This run uses the ASAP7 PDK with modified .lib files. The gates' delay, capacitance and power values were changed, so the results differ from those of the original ASAP7. The other PDK files (.lef, .gds, wire RC) are unchanged.

--- src/rtl/bus_arbiter.sv ---
`default_nettype none
// ============================================================================
// Module   : bus_arbiter
// Purpose  : Two-master / one-slave data-bus arbiter with round-robin choice
//            between simultaneous requesters, a registered slave bus, a
//            one-cycle ready/error return pulse and an abort watchdog.
// Revision : 1.0 - initial release
// ============================================================================
module bus_arbiter #(
  parameter int ADDR_WIDTH = 32,
  parameter int DATA_WIDTH = 32,
  parameter int TIMEOUT    = 255
) (
  input  logic                  clock,
  input  logic                  reset,          // active-low, asynchronous
  // master 0 (core load/store port)
  input  logic [ADDR_WIDTH-1:0] m0_address,
  input  logic [DATA_WIDTH-1:0] m0_write_data,
  input  logic                  m0_write,
  input  logic                  m0_read,
  output logic [DATA_WIDTH-1:0] m0_read_data,
  output logic                  m0_ready,
  output logic                  m0_error,
  // master 1 (secondary requester)
  input  logic [ADDR_WIDTH-1:0] m1_address,
  input  logic [DATA_WIDTH-1:0] m1_write_data,
  input  logic                  m1_write,
  input  logic                  m1_read,
  output logic [DATA_WIDTH-1:0] m1_read_data,
  output logic                  m1_ready,
  output logic                  m1_error,
  // slave bus
  output logic [ADDR_WIDTH-1:0] s_address,
  output logic [DATA_WIDTH-1:0] s_write_data,
  output logic                  s_write,
  output logic                  s_read,
  input  logic [DATA_WIDTH-1:0] s_read_data,
  input  logic                  s_ready,
  output logic [1:0]            grant
);

  // Watchdog counter is at least 8 bits and wide enough to reach TIMEOUT-1.
  localparam int c_CNT_W = (TIMEOUT > 255) ? $clog2(TIMEOUT + 1) : 8;
  localparam logic [c_CNT_W-1:0] c_CNT_LAST =
      (TIMEOUT == 0) ? '0 : c_CNT_W'(TIMEOUT - 1);
  localparam bit c_WDOG_EN = (TIMEOUT != 0);

  typedef enum logic [0:0] {
    S_IDLE = 1'b0,
    S_BUSY = 1'b1
  } state_t;

  state_t                r_state;
  state_t                w_next_state;
  logic                  r_last_grant;     // 0 = m0 won last, 1 = m1 won last
  logic [c_CNT_W-1:0]    r_cnt;
  logic [ADDR_WIDTH-1:0] r_s_address;
  logic [DATA_WIDTH-1:0] r_s_write_data;
  logic                  r_s_write;
  logic                  r_s_read;
  logic [1:0]            r_grant;
  logic                  r_m0_ready, r_m0_error;
  logic                  r_m1_ready, r_m1_error;
  logic [DATA_WIDTH-1:0] r_m0_read_data, r_m1_read_data;

  logic w_req0, w_req1;
  logic w_start;     // grant edge in IDLE
  logic w_winner;    // 0 = m0, 1 = m1
  logic w_done;      // slave completed the access
  logic w_abort;     // watchdog expired

  // A master that is seeing its ready pulse cannot request again this cycle,
  // so a request still held while the master reacts is not re-issued.
  assign w_req0 = (m0_read | m0_write) & ~r_m0_ready;
  assign w_req1 = (m1_read | m1_write) & ~r_m1_ready;

  // State register.
  always_ff @(posedge clock or negedge reset) begin
    if (!reset) r_state <= S_IDLE;
    else        r_state <= w_next_state;
  end

  // Next-state and control decode: arbitration in IDLE, completion/abort in BUSY.
  always_comb begin
    w_next_state = r_state;
    w_start      = 1'b0;
    w_winner     = 1'b0;
    w_done       = 1'b0;
    w_abort      = 1'b0;
    case (r_state)
      S_IDLE: begin
        if (w_req0 | w_req1) begin
          w_start      = 1'b1;
          // Round-robin on a tie: the master that did not win last time.
          w_winner     = (w_req0 & w_req1) ? ~r_last_grant : w_req1;
          w_next_state = S_BUSY;
        end
      end
      S_BUSY: begin
        if (s_ready) begin
          w_done       = 1'b1;
          w_next_state = S_IDLE;
        end else if (c_WDOG_EN && (r_cnt == c_CNT_LAST)) begin
          w_abort      = 1'b1;
          w_next_state = S_IDLE;
        end
      end
      default: w_next_state = S_IDLE;
    endcase
  end

  // Slave-bus registers, owner tracking, watchdog and master return pulses.
  always_ff @(posedge clock or negedge reset) begin
    if (!reset) begin
      r_last_grant   <= 1'b1;   // favours m0 on the first tie
      r_cnt          <= '0;
      r_s_address    <= '0;
      r_s_write_data <= '0;
      r_s_write      <= 1'b0;
      r_s_read       <= 1'b0;
      r_grant        <= 2'b00;
      r_m0_ready     <= 1'b0;
      r_m0_error     <= 1'b0;
      r_m0_read_data <= '0;
      r_m1_ready     <= 1'b0;
      r_m1_error     <= 1'b0;
      r_m1_read_data <= '0;
    end else begin
      // Return signals are single-cycle; cleared unless set below.
      r_m0_ready     <= 1'b0;
      r_m0_error     <= 1'b0;
      r_m0_read_data <= '0;
      r_m1_ready     <= 1'b0;
      r_m1_error     <= 1'b0;
      r_m1_read_data <= '0;

      if (w_start) begin
        // Write wins when a master raises both strobes.
        if (w_winner) begin
          r_s_address    <= m1_address;
          r_s_write_data <= m1_write_data;
          r_s_write      <= m1_write;
          r_s_read       <= m1_read & ~m1_write;
          r_grant        <= 2'b10;
        end else begin
          r_s_address    <= m0_address;
          r_s_write_data <= m0_write_data;
          r_s_write      <= m0_write;
          r_s_read       <= m0_read & ~m0_write;
          r_grant        <= 2'b01;
        end
        r_last_grant <= w_winner;
        r_cnt        <= '0;
      end else if (w_done || w_abort) begin
        r_s_write <= 1'b0;
        r_s_read  <= 1'b0;
        r_grant   <= 2'b00;
        if (r_grant[1]) begin
          r_m1_ready     <= 1'b1;
          r_m1_error     <= w_abort;
          r_m1_read_data <= (w_done && r_s_read) ? s_read_data : '0;
        end else begin
          r_m0_ready     <= 1'b1;
          r_m0_error     <= w_abort;
          r_m0_read_data <= (w_done && r_s_read) ? s_read_data : '0;
        end
      end else if (r_state == S_BUSY) begin
        r_cnt <= r_cnt + 1'b1;
      end
    end
  end

  assign s_address     = r_s_address;
  assign s_write_data  = r_s_write_data;
  assign s_write       = r_s_write;
  assign s_read        = r_s_read;
  assign grant         = r_grant;
  assign m0_ready      = r_m0_ready;
  assign m0_error      = r_m0_error;
  assign m0_read_data  = r_m0_read_data;
  assign m1_ready      = r_m1_ready;
  assign m1_error      = r_m1_error;
  assign m1_read_data  = r_m1_read_data;

endmodule
`default_nettype wire

--- config.mk ---
export PLATFORM = asap7
export DESIGN_NAME = bus_arbiter
export DESIGN_NICKNAME = d
export VERILOG_FILES = /design/src/rtl/bus_arbiter.sv
export SDC_FILE = /design/constraint.sdc
export NUM_CORES = 1
export LEC_CHECK = 0
export BUFFER_PORTS_ARGS = -buffer_cell BUFx3_ASAP7_75t_R
export CORE_MARGIN = 1
export CORE_UTILIZATION = 50
export CORNER = TC
export CTS_CLUSTER_SIZE = 20
export DETAILED_ROUTE_END_ITERATION = 16
export PLACE_DENSITY = 0.79
export SLEW_MARGIN = 20
export SYNTH_ARGS = -nofsm -noshare
export SYNTH_HDL_FRONTEND = slang
export SYNTH_SLANG_ARGS = --single-unit
export TC_NLDM_LIB_FILES = /design/modified/asap7sc7p5t_AO_RVT_TT_nldm_211120.lib /design/modified/asap7sc7p5t_INVBUF_RVT_TT_nldm_220122.lib /design/modified/asap7sc7p5t_OA_RVT_TT_nldm_211120.lib /design/modified/asap7sc7p5t_SIMPLE_RVT_TT_nldm_211120.lib /design/modified/asap7sc7p5t_SEQ_RVT_TT_nldm_220123.lib
--- constraint.sdc ---
# times in ps, capacitances in fF
create_clock -name clock -period 610 [get_ports clock]
set_clock_uncertainty 20 [all_clocks]
set_input_delay 122 -clock clock [delete_from_list [all_inputs] [get_ports clock]]
set_output_delay 122 -clock clock [all_outputs]
set_load 5 [all_outputs]
--- asap7_excerpts/config.mk ---
# Excerpt of asap7/config.mk
# A value set with ?= is a default, which the design's own settings replace.
export DONT_USE_CELLS          = *x1p*_ASAP7* *xp*_ASAP7*
export DONT_USE_CELLS          += SDF* ICG*
export MIN_ROUTING_LAYER       ?= M2
export MIN_CLK_ROUTING_LAYER   ?= M4
export MAX_ROUTING_LAYER       ?= M7
--- asap7_excerpts/tech.lef ---
# Excerpt of asap7/lef/asap7_tech_1x_201209.lef
LAYER M2
  TYPE ROUTING ;
  DIRECTION HORIZONTAL ;
  WIDTH 0.018 ;
  PITCH 0.045 0.036 ;
END M2
LAYER M3
  TYPE ROUTING ;
  DIRECTION VERTICAL ;
  PITCH 0.036 ;
  WIDTH 0.018 ;
END M3
LAYER M4
  TYPE ROUTING ;
  DIRECTION HORIZONTAL ;
  PITCH 0.048 ;
  WIDTH 0.024 ;
END M4
LAYER M5
  TYPE ROUTING ;
  DIRECTION VERTICAL ;
  PITCH 0.048 ;
  WIDTH 0.024 ;
END M5
LAYER M6
  TYPE ROUTING ;
  DIRECTION HORIZONTAL ;
  PITCH 0.064 ;
  WIDTH 0.032 ;
END M6
LAYER M7
  TYPE ROUTING ;
  DIRECTION VERTICAL ;
  PITCH 0.064 ;
  WIDTH 0.032 ;
  TYPE ROUTING ;
  DIRECTION VERTICAL ;
END M7
# Excerpt of asap7/lef/asap7sc7p5t_28_R_1x_220121a.lef
SITE asap7sc7p5t
  CLASS CORE ;
  SIZE 0.054 BY 0.270 ;
END asap7sc7p5t
--- asap7_excerpts/setRC.tcl ---
# Excerpt of asap7/setRC.tcl
# Resistance in kohm and capacitance in fF, per um of wire. Final timing uses extracted values instead.
set_layer_rc -layer M2 -resistance 4.62311E-02 -capacitance 1.84542E-01
set_layer_rc -layer M3 -resistance 3.63251E-02 -capacitance 1.53955E-01
set_layer_rc -layer M4 -resistance 2.03083E-02 -capacitance 1.89434E-01
set_layer_rc -layer M5 -resistance 1.93005E-02 -capacitance 1.71593E-01
set_layer_rc -layer M6 -resistance 1.18619E-02 -capacitance 1.76146E-01
set_layer_rc -layer M7 -resistance 1.25311E-02 -capacitance 1.47030E-01
set_wire_rc -signal -resistance 3.23151E-02 -capacitance 1.73323E-01
set_wire_rc -clock -resistance 5.13971E-02 -capacitance 1.44549E-01
--- asap7_excerpts/modified/cells.lib ---
/* modified .lib: these are not the original PDK's values */
/* Excerpt of the modified library that the flow read. Cells: for some kinds of gate, the type with
   the most instances after synthesis of the first run. Some cells of the worst setup path after
   synthesis of the first run are included. Delay tables are given for some arcs of that path, cut
   to the rows and columns near its slews and loads. Where several tables fit an arc's edges, the
   slowest sets its delay; tables that set no delay on this path are left out. The other tables are
   samples, cut to their first index points. All files have the units and conditions of the first.
   Other cells, attributes and tables are omitted. */
/* /design/modified/asap7sc7p5t_AO_RVT_TT_nldm_211120.lib (modified) */
library (asap7sc7p5t_AO_RVT_TT_nldm_211120) {
  delay_model : table_lookup;
  capacitive_load_unit (1,ff);
  leakage_power_unit : "1pW";
  time_unit : "1ps";
  voltage_unit : "1V";
  nom_voltage : 0.7;
  lu_table_template (delay_template_7x7_x1) {
    variable_1 : input_net_transition;
    variable_2 : total_output_net_capacitance;
  }
  power_lut_template (power_template_7x7_x1) {
    variable_1 : input_transition_time;
    variable_2 : total_output_net_capacitance;
  }
  cell (AO21x1_ASAP7_75t_R) {
    area : 0.08748;
    leakage_power () {
      value : 98.2797;
    }
    pin (Y) {
      direction : output;
      function : "(A1 * A2) + (B)";
      max_capacitance : 46.08;
      timing () {
        related_pin : "A1";
        timing_sense : positive_unate;
        timing_type : combinational;
        cell_rise (delay_template_7x7_x1) {
          index_1 ("5, 10, 20");
          index_2 ("0.72, 1.44");
          values ( \
            "23.3916, 27.9828", \
            "24.9459, 29.5349", \
            "27.801, 32.3948" \
          );
        }
      }
      internal_power () {
        related_pin : "B";
        when : "(!A1 * !A2)";
        rise_power (power_template_7x7_x1) {
          index_1 ("5, 10, 20");
          index_2 ("0.72, 1.44, 2.88");
          values ( \
            "0.0869219, 0.0904084, 0.0932627", \
            "0.0833443, 0.0866338, 0.0895931", \
            "0.079839, 0.0826113, 0.0863457" \
          );
        }
      }
    }
    pin (A1) {
      direction : input;
      capacitance : 0.795116;
      rise_capacitance : 0.795116;
      fall_capacitance : 0.782895;
    }
    pin (A2) {
      direction : input;
      capacitance : 0.815129;
      rise_capacitance : 0.815129;
      fall_capacitance : 0.814542;
    }
    pin (B) {
      direction : input;
      capacitance : 0.816154;
      rise_capacitance : 0.807249;
      fall_capacitance : 0.816154;
    }
  }
}
/* /design/modified/asap7sc7p5t_INVBUF_RVT_TT_nldm_220122.lib (modified) */
library (asap7sc7p5t_INVBUF_RVT_TT_nldm_211120) {
  lu_table_template (delay_template_7x7_x1) {
    variable_1 : input_net_transition;
    variable_2 : total_output_net_capacitance;
  }
  cell (BUFx2_ASAP7_75t_R) {
    area : 0.0729;
    leakage_power () {
      value : 110.505;
    }
    pin (Y) {
      direction : output;
      function : "A";
      max_capacitance : 92.16;
      timing () {
        related_pin : "A";
        timing_sense : positive_unate;
        timing_type : combinational;
        cell_fall (delay_template_7x7_x1) {
          index_1 ("5, 10, 20");
          index_2 ("2.88, 5.76");
          values ( \
            "22.3784, 27.8517", \
            "24.1537, 29.6276", \
            "27.8919, 33.2961" \
          );
        }
      }
    }
    pin (A) {
      direction : input;
      capacitance : 0.528936;
      rise_capacitance : 0.528936;
      fall_capacitance : 0.528888;
    }
  }
  cell (INVx1_ASAP7_75t_R) {
    area : 0.04374;
    leakage_power () {
      value : 34.788;
    }
    pin (Y) {
      direction : output;
      function : "!A";
      max_capacitance : 46.08;
      timing () {
        related_pin : "A";
        timing_sense : negative_unate;
        timing_type : combinational;
        cell_rise (delay_template_7x7_x1) {
          index_1 ("5, 10");
          index_2 ("0.72, 1.44, 2.88");
          values ( \
            "10.1535, 14.4666, 22.896", \
            "12.7881, 17.0754, 25.45" \
          );
        }
      }
    }
    pin (A) {
      direction : input;
      capacitance : 0.812106;
      rise_capacitance : 0.812106;
      fall_capacitance : 0.811738;
    }
  }
}
/* /design/modified/asap7sc7p5t_OA_RVT_TT_nldm_211120.lib (modified) */
library (asap7sc7p5t_OA_RVT_TT_nldm_211120) {
  lu_table_template (delay_template_7x7_x1) {
    variable_1 : input_net_transition;
    variable_2 : total_output_net_capacitance;
  }
  cell (OA211x2_ASAP7_75t_R) {
    area : 0.11664;
    leakage_power () {
      value : 136.264;
    }
    pin (Y) {
      direction : output;
      function : "(A1 * B * C) + (A2 * B * C)";
      max_capacitance : 92.16;
      timing () {
        related_pin : "A1";
        timing_sense : positive_unate;
        timing_type : combinational;
        cell_rise (delay_template_7x7_x1) {
          index_1 ("5, 10");
          index_2 ("1.44, 2.88");
          values ( \
            "21.3603, 24.7597", \
            "22.5044, 25.9081" \
          );
        }
      }
    }
    pin (A1) {
      direction : input;
      capacitance : 0.663805;
      rise_capacitance : 0.657047;
      fall_capacitance : 0.663805;
    }
    pin (A2) {
      direction : input;
      capacitance : 0.702995;
      rise_capacitance : 0.702645;
      fall_capacitance : 0.702995;
    }
    pin (B) {
      direction : input;
      capacitance : 0.535584;
      rise_capacitance : 0.535584;
      fall_capacitance : 0.527067;
    }
    pin (C) {
      direction : input;
      capacitance : 0.550057;
      rise_capacitance : 0.550057;
      fall_capacitance : 0.538364;
    }
  }
}
/* /design/modified/asap7sc7p5t_SIMPLE_RVT_TT_nldm_211120.lib (modified) */
library (asap7sc7p5t_SIMPLE_RVT_TT_nldm_211120) {
  lu_table_template (delay_template_7x7_x1) {
    variable_1 : input_net_transition;
    variable_2 : total_output_net_capacitance;
  }
  power_lut_template (power_template_7x7_x1) {
    variable_1 : input_transition_time;
    variable_2 : total_output_net_capacitance;
  }
  cell (AND2x2_ASAP7_75t_R) {
    area : 0.08748;
    leakage_power () {
      value : 65.9058;
    }
    pin (Y) {
      direction : output;
      function : "(A * B)";
      max_capacitance : 92.16;
      timing () {
        related_pin : "B";
        timing_sense : positive_unate;
        timing_type : combinational;
        cell_rise (delay_template_7x7_x1) {
          index_1 ("10, 20");
          index_2 ("1.44, 2.88");
          values ( \
            "30.7213, 35.9852", \
            "35.1715, 40.3966" \
          );
        }
      }
      internal_power () {
        related_pin : "B";
        rise_power (power_template_7x7_x1) {
          index_1 ("5, 10");
          index_2 ("1.44, 2.88");
          values ( \
            "0.166342, 0.173873", \
            "0.163129, 0.170577" \
          );
        }
      }
    }
    pin (A) {
      direction : input;
      capacitance : 0.497826;
      rise_capacitance : 0.497826;
      fall_capacitance : 0.484206;
    }
    pin (B) {
      direction : input;
      capacitance : 0.542112;
      rise_capacitance : 0.541806;
      fall_capacitance : 0.542112;
    }
  }
  cell (NAND2x1_ASAP7_75t_R) {
    area : 0.08748;
    leakage_power () {
      value : 48.3548;
    }
    pin (Y) {
      direction : output;
      function : "(!A) + (!B)";
      max_capacitance : 46.08;
      timing () {
        related_pin : "A";
        timing_sense : negative_unate;
        timing_type : combinational;
        cell_rise (delay_template_7x7_x1) {
          index_1 ("5, 10");
          index_2 ("0.72, 1.44, 2.88");
          values ( \
            "10.3771, 13.3413, 19.1228", \
            "12.0925, 15.154, 20.9162" \
          );
        }
      }
    }
    pin (A) {
      direction : input;
      capacitance : 1.47537;
      rise_capacitance : 1.47537;
      fall_capacitance : 1.42142;
    }
    pin (B) {
      direction : input;
      capacitance : 1.47559;
      rise_capacitance : 1.47338;
      fall_capacitance : 1.47559;
    }
  }
  cell (NOR2x1_ASAP7_75t_R) {
    area : 0.08748;
    leakage_power () {
      value : 59.9058;
    }
    pin (Y) {
      direction : output;
      function : "(!A * !B)";
      max_capacitance : 46.08;
      timing () {
        related_pin : "A";
        timing_sense : negative_unate;
        timing_type : combinational;
        cell_rise (delay_template_7x7_x1) {
          index_1 ("5, 10");
          index_2 ("0.72, 1.44, 2.88");
          values ( \
            "12.7247, 16.5714, 24.1493", \
            "14.7862, 18.6633, 26.2806" \
          );
        }
      }
    }
    pin (A) {
      direction : input;
      capacitance : 1.02139;
      rise_capacitance : 0.983018;
      fall_capacitance : 1.02139;
    }
    pin (B) {
      direction : input;
      capacitance : 1.03752;
      rise_capacitance : 1.03752;
      fall_capacitance : 1.035;
    }
  }
  cell (OR3x1_ASAP7_75t_R) {
    area : 0.08748;
    leakage_power () {
      value : 58.284;
    }
    pin (Y) {
      direction : output;
      function : "(A) + (B) + (C)";
      max_capacitance : 46.08;
    }
    pin (A) {
      direction : input;
      capacitance : 0.680235;
      rise_capacitance : 0.680235;
      fall_capacitance : 0.677824;
    }
    pin (B) {
      direction : input;
      capacitance : 0.636021;
      rise_capacitance : 0.623004;
      fall_capacitance : 0.636021;
    }
    pin (C) {
      direction : input;
      capacitance : 0.63635;
      rise_capacitance : 0.622119;
      fall_capacitance : 0.63635;
    }
  }
  cell (OR4x1_ASAP7_75t_R) {
    area : 0.10206;
    pin (Y) {
      direction : output;
      function : "(A) + (B) + (C) + (D)";
      max_capacitance : 46.08;
      timing () {
        related_pin : "D";
        timing_sense : positive_unate;
        timing_type : combinational;
        cell_fall (delay_template_7x7_x1) {
          index_1 ("20, 40");
          index_2 ("1.44, 2.88, 5.76");
          values ( \
            "50.6086, 58.2613, 71.0739", \
            "54.5529, 62.167, 74.9756" \
          );
        }
      }
    }
    pin (A) {
      direction : input;
      capacitance : 0.685601;
      rise_capacitance : 0.685601;
      fall_capacitance : 0.681373;
    }
    pin (B) {
      direction : input;
      capacitance : 0.634633;
      rise_capacitance : 0.622235;
      fall_capacitance : 0.634633;
    }
    pin (C) {
      direction : input;
      capacitance : 0.629944;
      rise_capacitance : 0.617583;
      fall_capacitance : 0.629944;
    }
    pin (D) {
      direction : input;
      capacitance : 0.652317;
      rise_capacitance : 0.638011;
      fall_capacitance : 0.652317;
    }
  }
  cell (OR5x1_ASAP7_75t_R) {
    area : 0.11664;
    pin (Y) {
      direction : output;
      function : "(A) + (B) + (C) + (D) + (E)";
      max_capacitance : 46.08;
      timing () {
        related_pin : "B";
        timing_sense : positive_unate;
        timing_type : combinational;
        cell_fall (delay_template_7x7_x1) {
          index_1 ("10, 20, 40");
          index_2 ("0.72, 1.44");
          values ( \
            "47.9605, 53.2304", \
            "50.4221, 55.6974", \
            "55.5133, 60.7152" \
          );
        }
      }
    }
    pin (A) {
      direction : input;
      capacitance : 0.59416;
      rise_capacitance : 0.59416;
      fall_capacitance : 0.592592;
    }
    pin (B) {
      direction : input;
      capacitance : 0.540117;
      rise_capacitance : 0.526879;
      fall_capacitance : 0.540117;
    }
    pin (C) {
      direction : input;
      capacitance : 0.538207;
      rise_capacitance : 0.52459;
      fall_capacitance : 0.538207;
    }
    pin (D) {
      direction : input;
      capacitance : 0.538931;
      rise_capacitance : 0.525597;
      fall_capacitance : 0.538931;
    }
    pin (E) {
      direction : input;
      capacitance : 0.581836;
      rise_capacitance : 0.567535;
      fall_capacitance : 0.581836;
    }
  }
  cell (TIEHIx1_ASAP7_75t_R) {
    area : 0.04374;
    leakage_power () {
      value : 0.543636;
    }
    pin (H) {
      direction : output;
      function : "1";
    }
  }
  cell (XOR2x2_ASAP7_75t_R) {
    area : 0.16038;
    leakage_power () {
      value : 141.184;
    }
    pin (Y) {
      direction : output;
      function : "(A * !B) + (!A * B)";
      max_capacitance : 92.16;
      timing () {
        related_pin : "B";
        timing_sense : negative_unate;
        timing_type : combinational;
        when : "A";
        cell_rise (delay_template_7x7_x1) {
          index_1 ("10, 20, 40");
          index_2 ("1.44, 2.88, 5.76");
          values ( \
            "48.6704, 54.053, 63.2687", \
            "53.5899, 58.9719, 68.215", \
            "61.9343, 67.4097, 76.6468" \
          );
        }
      }
    }
    pin (A) {
      direction : input;
      capacitance : 1.2155;
      rise_capacitance : 1.10767;
      fall_capacitance : 1.2155;
    }
    pin (B) {
      direction : input;
      capacitance : 1.28308;
      rise_capacitance : 1.28308;
      fall_capacitance : 1.27292;
    }
  }
}
/* /design/modified/asap7sc7p5t_SEQ_RVT_TT_nldm_220123.lib (modified) */
library (asap7sc7p5t_SEQ_RVT_TT_nldm_220123) {
  lu_table_template (delay_template_7x7) {
    variable_1 : input_net_transition;
    variable_2 : total_output_net_capacitance;
  }
  power_lut_template (passive_power_template_7x1) {
    variable_1 : input_transition_time;
  }
  cell (DFFASRHQNx1_ASAP7_75t_R) {
    area : 0.37908;
    leakage_power () {
      value : 155.82;
    }
    pin (QN) {
      direction : output;
      function : "IQN";
      max_capacitance : 46.08;
      timing () {
        related_pin : "CLK";
        timing_sense : non_unate;
        timing_type : rising_edge;
        cell_rise (delay_template_7x7) {
          index_1 ("5, 10");
          index_2 ("0.72, 1.44, 2.88");
          values ( \
            "74.3647, 81.8853, 94.2523", \
            "76.8655, 84.3836, 96.7591" \
          );
        }
      }
    }
    pin (CLK) {
      direction : input;
      capacitance : 0.620285;
      rise_capacitance : 0.620285;
      fall_capacitance : 0.617869;
      internal_power () {
        when : "(!D * !RESETN * !SETN * !QN)";
        rise_power (passive_power_template_7x1) {
          index_1 ("5, 10, 20");
          values ( \
            "0.19492, 0.192799, 0.189236" \
          );
        }
      }
    }
    pin (D) {
      direction : input;
      capacitance : 0.75265;
      rise_capacitance : 0.75265;
      fall_capacitance : 0.748732;
    }
    pin (RESETN) {
      direction : input;
      capacitance : 0.991319;
      rise_capacitance : 0.991319;
      fall_capacitance : 0.988014;
    }
    pin (SETN) {
      direction : input;
      capacitance : 1.44646;
      rise_capacitance : 1.4435;
      fall_capacitance : 1.44646;
    }
    ff (IQN,IQNN) {
      clear : "!SETN";
      clocked_on : "CLK";
      next_state : "!D";
      preset : "!RESETN";
    }
  }
}
(results with the modified .lib)
[Cells and area after synthesis of the first run, for the excerpt's cell types]
Cells by type
  DFFASRHQNx1: number 146, area 55.346 µm²
  INVx1: number 143, area 6.255 µm²
  AND2x2: number 72, area 6.299 µm²
  AO21x1: number 72, area 6.299 µm²
  BUFx2: number 19, area 1.385 µm²
  OA211x2: number 5, area 0.583 µm²
  NAND2x1: number 5, area 0.437 µm²
  OR3x1: number 4, area 0.350 µm²
  NOR2x1: number 3, area 0.262 µm²
  OR5x1: number 2, area 0.233 µm²
  OR4x1: number 2, area 0.204 µm²
  XOR2x2: number 1, area 0.160 µm²
  TIEHIx1: number 1, area 0.044 µm²
  other types (11): number 98, area 12.203 µm²
  all cells: number 573, area 90.061 µm²

[Worst setup path after synthesis of the first run, arc by arc]
Ideal clock, no wire load.
Start of the path
  kind: in2reg
  arrival at the input port: 122.0 ps
Arcs
  BUFx2: arc A->Y, edge in and out fall->fall, input slew 0.0 ps, load capacitance 4.85 fF, cell delay 24.3 ps, output arrival 146.3 ps
  OR5x1: arc B->Y, edge in and out fall->fall, input slew 21.5 ps, load capacitance 0.53 fF, cell delay 49.4 ps, output arrival 195.8 ps
  BUFx2: arc A->Y, edge in and out fall->fall, input slew 17.6 ps, load capacitance 5.25 fF, cell delay 31.5 ps, output arrival 227.2 ps
  OR4x1: arc D->Y, edge in and out fall->fall, input slew 23.0 ps, load capacitance 1.83 fF, cell delay 53.3 ps, output arrival 280.5 ps
  XOR2x2: arc B->Y, edge in and out fall->rise, input slew 26.0 ps, load capacitance 0.54 fF, cell delay 52.7 ps, output arrival 333.2 ps
  AND2x2: arc B->Y, edge in and out rise->rise, input slew 13.3 ps, load capacitance 0.75 fF, cell delay 29.7 ps, output arrival 362.9 ps
At the end point
  data arrival time: 362.9 ps
  data required time: 557.8 ps
  setup slack: 195.0 ps

(results with the modified .lib)
==> results of run 1 <==
## sequential cells by signal (all words and copies together) (netlist names)
register,cells
s_write_data,32
s_address,32
r_last_grant,1
m0_error,1
s_write,1
s_read,1
m0_ready,1
m1_read_data,32
m1_error,1
grant,2
r_state,1
r_cnt,8
m1_ready,1
m0_read_data,32
## worst max-delay path, delay by kind of cell (launching register included)
kind	cells	cell delay, ps
flip-flops	1	81
AO/OA/AOI/OAI	3	145
AND/OR/NAND/NOR	1	75
buffers and inverters	2	93
## logic make-up (layout without fill, tap and decap cells)
| family | count (synthesis) | count (layout) |
|---|---|---|
| AOI/OAI and AO/OA | 150 | 150 |
| other | 1 | 146 |
| and+or+nand+nor | 100 | 100 |
| buffers and inverters | 175 | 484 |
| DFF | 146 | 146 |
| xor gates and xnor gates | 1 | 1 |
## final timing paths
check                      slack (ps)                      endpoint            startpoint  cells past startpoint
setup / recovery                  163  s_write_data[20]$_DFFE_PN0P_     r_state$_DFF_PN0_                      6
hold / removal                     12     s_address[22]$_DFFE_PN0P_                 reset                      1
setup reg to reg                  163  s_write_data[20]$_DFFE_PN0P_     r_state$_DFF_PN0_                      6
hold reg to reg                    85          r_cnt[5]$_DFFE_PN0P_  r_cnt[5]$_DFFE_PN0P_                      2
max in group asynchronous         355  s_write_data[17]$_DFFE_PN0P_                 reset                      2
min in group clock                 35     s_address[22]$_DFFE_PN0P_        m0_address[22]                      2
## synth_stat cells, drive strengths merged (2+ instances only)
cell type	n
AND2	73
AND3	7
AND4	2
AO21	73
AO22	64
AOI21	2
BUF	32
DFFASRHQN	146
INV	143
NAND2	5
NOR2	3
OA21	2
OA211	5
OAI21	4
OR2	2
OR3	4
OR4	2
OR5	2
## report_power, final
part / internal (W) / switching (W) / total [W]
clock: 0.0000913 / 0.000139 / 0.000230
combinational: 0.000190 / 0.000403 / 0.000594
sequential: 0.000253 / 0.0000352 / 0.000288
## per-stage QoR
step	setup WS [ps]	instance area, um2
5_1_grt	151	130
4_1_cts	167	130
2_1_floorplan	195	96.4
3_3_place_gp	142	123
3_5_place_dp	136	123
6_report	163	130
## cells in the final DEF, fill, tap and decap left out
cell type     Yosys  final
INVx5             0      1
AO22x1           64     64
AND3x1            7      7
INVx2             0      1
AO21x1           72     72
OR5x1             2      2
NAND2x1           5      5
BUFx24            0      3
OR3x1             4      4
AO21x2            1      1
NOR2x1            3      3
OAI21x1           4      4
AOI21x1           2      2
OA211x2           5      5
XOR2x2            1      1
OR2x2             2      2
BUFx5             0      1
BUFx3             4    310
AND2x2           72     72
TIEHIx1           1    146
OR4x1             2      2
AND2x4            1      1
BUFx4             0      1
BUFx10            0     18
INVx6             0      2
AND4x1            2      2
OA21x2            2      2
CKINVDCx5p33      0      1
INVx4             0      3
DFFASRHQNx1     146    146
INVx1           143    143
## layer usage
metal	GRT usage, %	up-vias	share of wire (%)
M2	23.7	3542	34
M1	-	2535	-
M4	5.77	166	15
M7	0	-	0
M6	0	0	0
M3	18.5	600	43
M5	5.64	0	8.3
## area by class of cell
cell class | instances | area share [%]
flip-flops and latches | 146 | 42.7
inverters | 143 | 4.83
well taps | 98 | 2.21
multi-input cells | 251 | 19.6
clock buffers | 23 | 3.91
repair buffers | 310 | 21.1
tie cells | 146 | 4.93
clock inverters | 8 | 0.754
==> key figures, run 1 <==
Timing
  • Peak Freq: 2240 MHz
  • Hold Vio Cnt, Final: 0
  • Total negative slack: 0 ps
  • Fin Hold WS: 12.1 ps
  • Slew HR: 15.6%
  • Crit path time final: 447 ps
  • Final period utilization: 73.2%
  • RSZ-0062 raised after global routing: false
  • Worst Tran Pin Value: 270 ps
  • Setup Viol. Count Final: 0
  • Slew Limit Fails: 0

Floorplanning
  • Io pins: 303
  • Die H: 15.4 um
  • Initial Util: 50.8%
  • Core area: 177 um2
  • Die width: 15.4 um
  • Site Rows: 49
  • Die area: 238 um2

Clocking
  • Root Driver: BUFx4
  • CTS clk-pin slew, worst paths: 19 ps
  • Total CTS buffers: 17
  • Post-CTS setup buffer count: 0
  • H-tree levels: 4
  • Clock sink total: 146
  • # hold bufs at CTS: 0
  • Post-CTS Resized: 0
  • Worst-case clock buffer depth: 2
  • Clk Latency, worst-skew pair: 87 ps
  • CTS tree: done

Routing
  • DR vias/cell: 6.08
  • Initial detailed-routing violation count: 184
  • WL M4: 308 um
  • Routed wire per std cell: 1.85 um
  • ANT nets after route: 0
  • DR pass1 iterations: 4
  • DRT Wirelength: 2080 um
  • M3 routed WL: 889 um
  • Detailed-route via count: 6843
  • Post-route DRC: 0
  • M2 WL: 705 um

Power and ir drop
  • Pwr Density: 8590 nW/um2
  • P_leak: 68.0 nW
  • Peak VDD IR: 2580 uV
  • Total power: 0.00111 W

Worst setup path
  • Slowest-stage cell, CP: DFFASRHQNx1
  • Max Fanout on Critical Path: 33
  • Startpoint type of the worst setup path: flop
  • Setup crit end kind: flop
  • Critical Path AT: 503 ps
  • Crit-path most repeated cell: BUFx3
  • Req. time, crit path: 666 ps
  • Crit-path cells: BUFx3 > OA211x2 > AO21x2 > AND2x4 > BUFx3 > AO21x1
  • Critical path type: reg -> reg
  • Max stage delay on crit path: 81 ps

Logic synthesis
  • Simple-gate portion of the synthesized area: 9.91%
  • Ys flop type: DFFASRHQNx1
  • Unique masters post-synth: 24
  • Post-synthesis compound-gate area fraction: 18.1%
  • Avg Inst Size Synth: 0.157 um2
  • XOR/XNOR Fraction of Synth Area: 0.178%
  • Post-synthesis cell area: 90.1 um2
  • Post-synthesis adder-cell area fraction: 0%
  • Top cell type's share of synthesized area: 61.5%
  • Largest family of logic cells by synthesized area: compound AO/OA/AOI/OAI gates
  • Ys async rst share: 100%
  • Synth area leader: DFFASRHQNx1
  • Synthesized netlist cell count: 573
  • #FFs+latches synth: 146
  • Synth area leaders: DFFASRHQNx1 61%, AO22x1 9.3%, AND2x2 7.0%, AO21x1 7.0%, INVx1 6.9%
  • Syn. warnings: 1
  • Sequential area share after synthesis: 61.5%

Global routing
  • Tot GR Track Use: 10.7%
  • Largest net degree at the start of global routing: 84
  • Number of global-route vias before repair: 6418
  • First-pass GRT wire length: 3260 um
  • GRT overflow: 0

Status
  • Status: completed

Cells and area
  • Post-Layout Cell Count: 1125
  • Reg area: 55.3 um2
  • Fill cells: 903
  • Inserted Diodes: 0
  • Area grow syn2layout: 43.8%
  • Final net count: 1182
  • Utilization of the core after routing: 73.1%
  • Share of cells above drive strength 1: 41.4%
  • Multi-input gate area: 25.4 um2

Run
  • Max_cap viols: 0

Hold path
  • Hold WC Path Type: in -> async

Placement
  • IO buf count: 302
  • DPL Wire Length: 1570 um
  • Gpl congestion: 0.570
  • Dpl cells: 1094
Note: power is estimated with default switching activity, not from simulation.
==> inputs of run 2 (changes only) <==
--- a/config.mk
+++ b/config.mk
@@ -7,11 +7,11 @@
 export LEC_CHECK = 0
 export BUFFER_PORTS_ARGS = -buffer_cell BUFx3_ASAP7_75t_R
 export CORE_MARGIN = 1
-export CORE_UTILIZATION = 50
+export CORE_UTILIZATION = 45
 export CORNER = TC
 export CTS_CLUSTER_SIZE = 20
 export DETAILED_ROUTE_END_ITERATION = 16
-export PLACE_DENSITY = 0.79
+export PLACE_DENSITY = 0.75
 export SLEW_MARGIN = 20
 export SYNTH_ARGS = -nofsm -noshare
 export SYNTH_HDL_FRONTEND = slang
==> constraint.sdc (replaced) <==
# times in ps, capacitances in fF
create_clock -name clock -period 390 [get_ports clock]
set_clock_uncertainty 20 [all_clocks]
set_input_delay 78 -clock clock [delete_from_list [all_inputs] [get_ports clock]]
set_output_delay 78 -clock clock [all_outputs]
set_load 5 [all_outputs]
(results with the modified .lib)
==> run 2 against run 1 <==
Via count rose by 8.7%. Count of clock-buffer cells in the layout fell by 3. Largest cell class unchanged. Cell count rose by 11%. Highest routed layer unchanged. Critical path depth fell by 1. Register-to-register slack got worse by 150 ps. Maximum frequency rose by 18%. Hold slack got worse by 5.1 ps. Critical endpoint is now r_cnt[7]$_DFFE_PN0P_.
==> key figures, run 2 (same netlist as run 1, synthesis figures left out) <==
Status
  • Status: completed

Floorplanning
  • Io pins: 303
  • Die area: 261 um2
  • Initial Util: 45.5%
  • Site Rows: 52
  • Core area: 198 um2
  • Die width: 16.1 um
  • Die H: 16.1 um

Routing
  • M3 routed WL: 1160 um
  • ANT nets after route: 0
  • Top Layer Used: M5
  • Routed wire per std cell: 1.89 um
  • Detailed-route via count: 7435
  • Post-route DRC: 0
  • DRT Wirelength: 2360 um
  • Initial detailed-routing violation count: 143
  • DR pass1 iterations: 2
  • DR vias/cell: 5.94
  • M2 WL: 737 um
  • WL M4: 260 um

Clocking
  • H-tree levels: 4
  • Clock sink total: 146
  • Worst-case clock buffer depth: 2
  • # hold bufs at CTS: 99
  • Total CTS buffers: 17
  • CTS tree: done
  • CTS clk-pin slew, worst paths: 20 ps
  • Clk Latency, worst-skew pair: 89 ps
  • Root Driver: BUFx4
  • Post-CTS setup buffer count: 0

Power and ir drop
  • Seq pwr share: 24.8%
  • Combinational Power Share: 54.2%
  • Pwr Density: 12900 nW/um2
  • Sw frac: 53.0%
  • Cell-internal power: 0.000848 W
  • Sw power: 0.000957 W
  • Clock Power Share: 21.0%
  • P_leak: 76.6 nW
  • Peak VDD IR: 4920 uV

Cells and area
  • Final net count: 1301
  • Utilization of the core after routing: 70.6%
  • Most common cell after layout, fill and taps aside: BUFx3
  • Area grow syn2layout: 55.2%
  • Inserted Diodes: 0
  • Fill cells: 995
  • Share of cells above drive strength 1: 47.5%
  • Most frequent cells in the layout: 316 x BUFx3, 146 x DFFASRHQNx1, 146 x TIEHIx1, 143 x INVx1, 98 x BUFx2

Worst setup path
  • Slowest-stage cell, CP: DFFASRHQNx1
  • WP buf/inv: 1
  • CP top delay family: simple AND/OR/NAND/NOR gates
  • Crit-path cells: BUFx6f > OR5x1 > OR4x1 > XOR2x2 > AND2x2
  • Startpoint type of the worst setup path: flop
  • FF-to-FF End: r_cnt[7]$_DFFE_PN0P_
  • Worst-case reg-to-reg path depth: 5
  • Max stage delay on crit path: 95 ps
  • Setup crit end kind: flop
  • Critical path type: reg -> reg
  • Req. time, crit path: 431 ps
  • Worst R2R Setup Slack: 12 ps
  • Critical Path AT: 419 ps
  • Reg2reg start: r_state$_DFF_PN0_
  • Critical Path Start: r_state$_DFF_PN0_
  • Max Fanout on Critical Path: 8

Placement
  • IO buf count: 302
  • DPL Wire Length: 1770 um
  • Gpl congestion: 0.563

Timing
  • Total negative slack: 0 ps
  • Worst Tran Pin Value: 116 ps
  • Slew Limit Fails: 0
  • Setup Viol. Count Final: 0
  • Crit path time final: 378 ps
  • RSZ-0062 raised after global routing: false
  • Final period utilization: 97.0%
  • Slew HR: 63.6%
  • Peak Freq: 2640 MHz
  • Hold Vio Cnt, Final: 0
  • Fin Hold WS: 7.07 ps

Global routing
  • Largest net degree at the start of global routing: 45
  • Number of global-route vias before repair: 7283
  • GRT overflow: 0
  • Tot GR Track Use: 11.2%
  • First-pass GRT wire length: 3680 um

Run
  • Max_cap viols: 0

Hold path
  • Hold WC Path Type: in -> async
## run 2: metrics by stage
step / worst slack (ps) / instance area (um2) / cells / power [W]
after global routing: 4.83 / 140 / 1251 / 0.00187
final: 11.6 / 140 / 1251 / 0.00181
after detailed placement: 16.5 / 126 / 1120 / 0.00142
after floorplan: 5.51 / 96.4 / 718 / 0.00120
after global placement: 20.0 / 126 / 1120 / 0.00141
after CTS: 12.9 / 140 / 1251 / 0.00181
## run 2: final cells by class
class                   instances  area, um2  share of cell area [%]
clock buffers                  20       4.33                    3.10
clock inverters                12       1.98                    1.42
inverters                     143       6.25                    4.48
multi-input cells             251       25.4                    18.2
flip-flops and latches        146       55.3                    39.6
well taps                     104       3.03                    2.17
tie cells                     146       6.39                    4.57
repair buffers                429       37.0                    26.5
## run 2: worst min-delay path: cells and delay by family
| kind | cells | cell delay, ps |
|---|---|---|
| buffers and inverters | 4 | 73 |
## run 2: worst max-delay path by stage
stage / to / depth (start not counted)
final: r_cnt[7]$_DFFE_PN0P_ / 5
after global routing: r_cnt[7]$_DFFE_PN0P_ / 5
after CTS: r_cnt[7]$_DFFE_PN0P_ / 5
after detailed placement: r_cnt[7]$_DFFE_PN0P_ / 5
after global placement: r_cnt[7]$_DFFE_PN0P_ / 5
after floorplan: m1_read_data[10]$_DFF_PN0_ / 4
## run 2: power groups by stage
stage          Combinational [W]  Clock [W]  Sequential (W)
2_1_floorplan           0.000747          0        0.000449
3_3_place_gp            0.000958          0        0.000454
3_5_place_dp            0.000965          0        0.000455
4_1_cts                 0.000980   0.000381        0.000448
5_1_grt                  0.00102   0.000396        0.000454
6_report                0.000978   0.000379        0.000448
## run 2: layer usage
metal | vias to the layer above | track usage, %
M1 | 2774 | -
M2 | 3891 | 22.7
M3 | 554 | 22.9
M4 | 216 | 3.96
M5 | 0 | 5.50
M6 | 0 | 0
M7 | - | 0
==> inputs of run 3 (changes only) <==
--- a/config.mk
+++ b/config.mk
@@ -12,6 +12,8 @@
 export CTS_CLUSTER_SIZE = 20
 export DETAILED_ROUTE_END_ITERATION = 16
 export PLACE_DENSITY = 0.75
+export REMOVE_ABC_BUFFERS = 1
+export SETUP_SLACK_MARGIN = 30.0
 export SLEW_MARGIN = 20
 export SYNTH_ARGS = -nofsm -noshare
 export SYNTH_HDL_FRONTEND = slang
(results with the modified .lib)
==> run 3 against run 2 <==
Hold slack worse by 3.1 ps. Total power grew 5.3%. Maximum frequency up 3.4%. Count of clock-buffer cells in the layout is 3 lower. Die area unchanged. Non-clock buffer count grew 24. Largest cell class unchanged.
==> key figures, run 3 (same netlist as run 1, synthesis figures left out) <==
Floorplanning
  • Core area: 198 um2
  • Die area: 261 um2
  • Die width: 16.1 um
  • Site Rows: 52
  • Die H: 16.1 um
  • Initial Util: 45.5%
  • Io pins: 303

Timing
  • Worst Tran Pin Value: 161 ps
  • Setup Viol. Count Final: 0
  • Crit path time final: 366 ps
  • Hold Vio Cnt, Final: 0
  • Slew Limit Fails: 0
  • Final period utilization: 93.8%
  • Slew HR: 49.7%
  • RSZ-0062 raised after global routing: true
  • Peak Freq: 2730 MHz
  • Worst setup margin: 24.2 ps

Placement
  • Gpl congestion: 0.586
  • Post-Place Worst Slack: 16.2 ps
  • IO buf count: 302
  • DPL Wire Length: 1790 um

Clocking
  • Worst-case clock buffer depth: 2
  • Clock sink total: 146
  • Clk Latency, worst-skew pair: 89 ps
  • CTS tree: done
  • Root Driver: BUFx4
  • Total CTS buffers: 17
  • CTS clk-pin slew, worst paths: 20 ps
  • H-tree levels: 4

Power and ir drop
  • Total power: 0.00190 W
  • P_leak: 84.1 nW
  • Pwr Density: 13100 nW/um2
  • Peak VDD IR: 5250 uV

Routing
  • Initial detailed-routing violation count: 188
  • DR vias/cell: 6.06
  • Post-route DRC: 0
  • DRT Wirelength: 2540 um
  • Detailed-route via count: 7727
  • Routed wire per std cell: 1.99 um
  • ANT nets after route: 0
  • DR pass1 iterations: 3

Worst setup path
  • Max Fanout on Critical Path: 32
  • Critical Path AT: 407 ps
  • Critical path type: reg -> reg
  • Setup crit end kind: flop
  • Crit-path cells: BUFx6f > BUFx4f > INVx3 > AND4x1 > BUFx6f > AND2x2
  • Max stage delay on crit path: 96 ps
  • Req. time, crit path: 431 ps
  • Startpoint type of the worst setup path: flop
  • Crit-path most repeated cell: BUFx6f
  • Slowest-stage cell, CP: DFFASRHQNx1

Hold path
  • Hold WC Path Type: in -> reg

Run
  • Max_cap viols: 0

Global routing
  • GRT overflow: 0
  • Number of global-route vias before repair: 7137
  • Tot GR Track Use: 11.3%
  • Largest net degree at the start of global routing: 57
  • First-pass GRT wire length: 3750 um

Status
  • Status: completed

Cells and area
  • Area grow syn2layout: 61.3%
  • Most frequent cells in the layout: 323 x BUFx3, 146 x DFFASRHQNx1, 146 x TIEHIx1, 141 x INVx1, 108 x BUFx2
  • Fill cells: 878
  • Inserted Diodes: 0
  • Most common cell after layout, fill and taps aside: BUFx3
  • Share of cells above drive strength 1: 53.5%
  • Final net count: 1325
==> run 3: metal layers <==
| metal | global-route usage, % | vias up | wire, um |
|---|---|---|---|
| M7 | 0 | - | 0 |
| M6 | 0 | 0 | 0 |
| M5 | 3.18 | 2 | 108 |
| M4 | 7.53 | 132 | 486 |
| M3 | 20.3 | 734 | 1130 |
| M2 | 25.2 | 4037 | 818 |
| M1 | - | 2822 | - |
==> run 3: repair_timing <==
action | 4_1_cts | 5_1_grt
endpoints found under the hold margin | 209 | 11
cloned | 0 | 4
setup buffers | 2 | 12
resized for setup | 5 | 121
setup endpoints to repair | 37 | 135
hold buffers | 98 | 10
pin swaps | 4 | 48
==> run 3: power by group <==
group / switching, W / internal [W]
clock network: 0.000247 / 0.000106
registers: 0.0000519 / 0.000395
logic: 0.000705 / 0.000394
==> run 3: critical path: cells and delay by family (launching register included) <==
family | cells | cell delay [ps]
DFF | 1 | 96
buffers and inverters | 4 | 101
and+or+nand+nor | 2 | 100
==> run 3: final cells by class <==
cell class / instances / area [um2] / area share [%]
clock buffers: 17 / 3.37 / 2.32
clock inverters: 15 / 2.19 / 1.51
inverters: 143 / 6.30 / 4.34
multi-input cells: 251 / 28.7 / 19.7
flip-flops and latches: 146 / 55.3 / 38.1
well taps: 104 / 3.03 / 2.09
tie cells: 146 / 6.39 / 4.40
repair buffers: 453 / 40.0 / 27.5
==> run 3: worst paths after layout <==
kind | start | to | slack (ps) | cells past startpoint
max | r_state$_DFF_PN0_ | m1_read_data[6]$_DFF_PN0_ | 24 | 6
min | s_read_data[25] | m0_read_data[25]$_DFF_PN0_ | 4 | 3
max reg2reg | r_state$_DFF_PN0_ | m1_read_data[6]$_DFF_PN0_ | 24 | 6
min reg2reg | r_last_grant$_DFFE_PN1P_ | r_last_grant$_DFFE_PN1P_ | 86 | 1
max in group asynchronous | reset | m1_read_data[26]$_DFF_PN0_ | 271 | 4
min in group asynchronous | reset | s_address[2]$_DFFE_PN0P_ | 7 | 4
==> run 3: metrics by stage <==
step,util (%),area [um2],hold WS (ps),TNS (ps),std cells
after floorplan,-,93.4,19.3,-23744,686
after global placement,63.6,126,46.9,0,1117
after detailed placement,63.6,126,46.7,0,1117
after CTS,70.1,139,4.84,0,1249
after global routing,73.4,145,0.0497,0,1275
final,73.4,145,4.01,0,1275
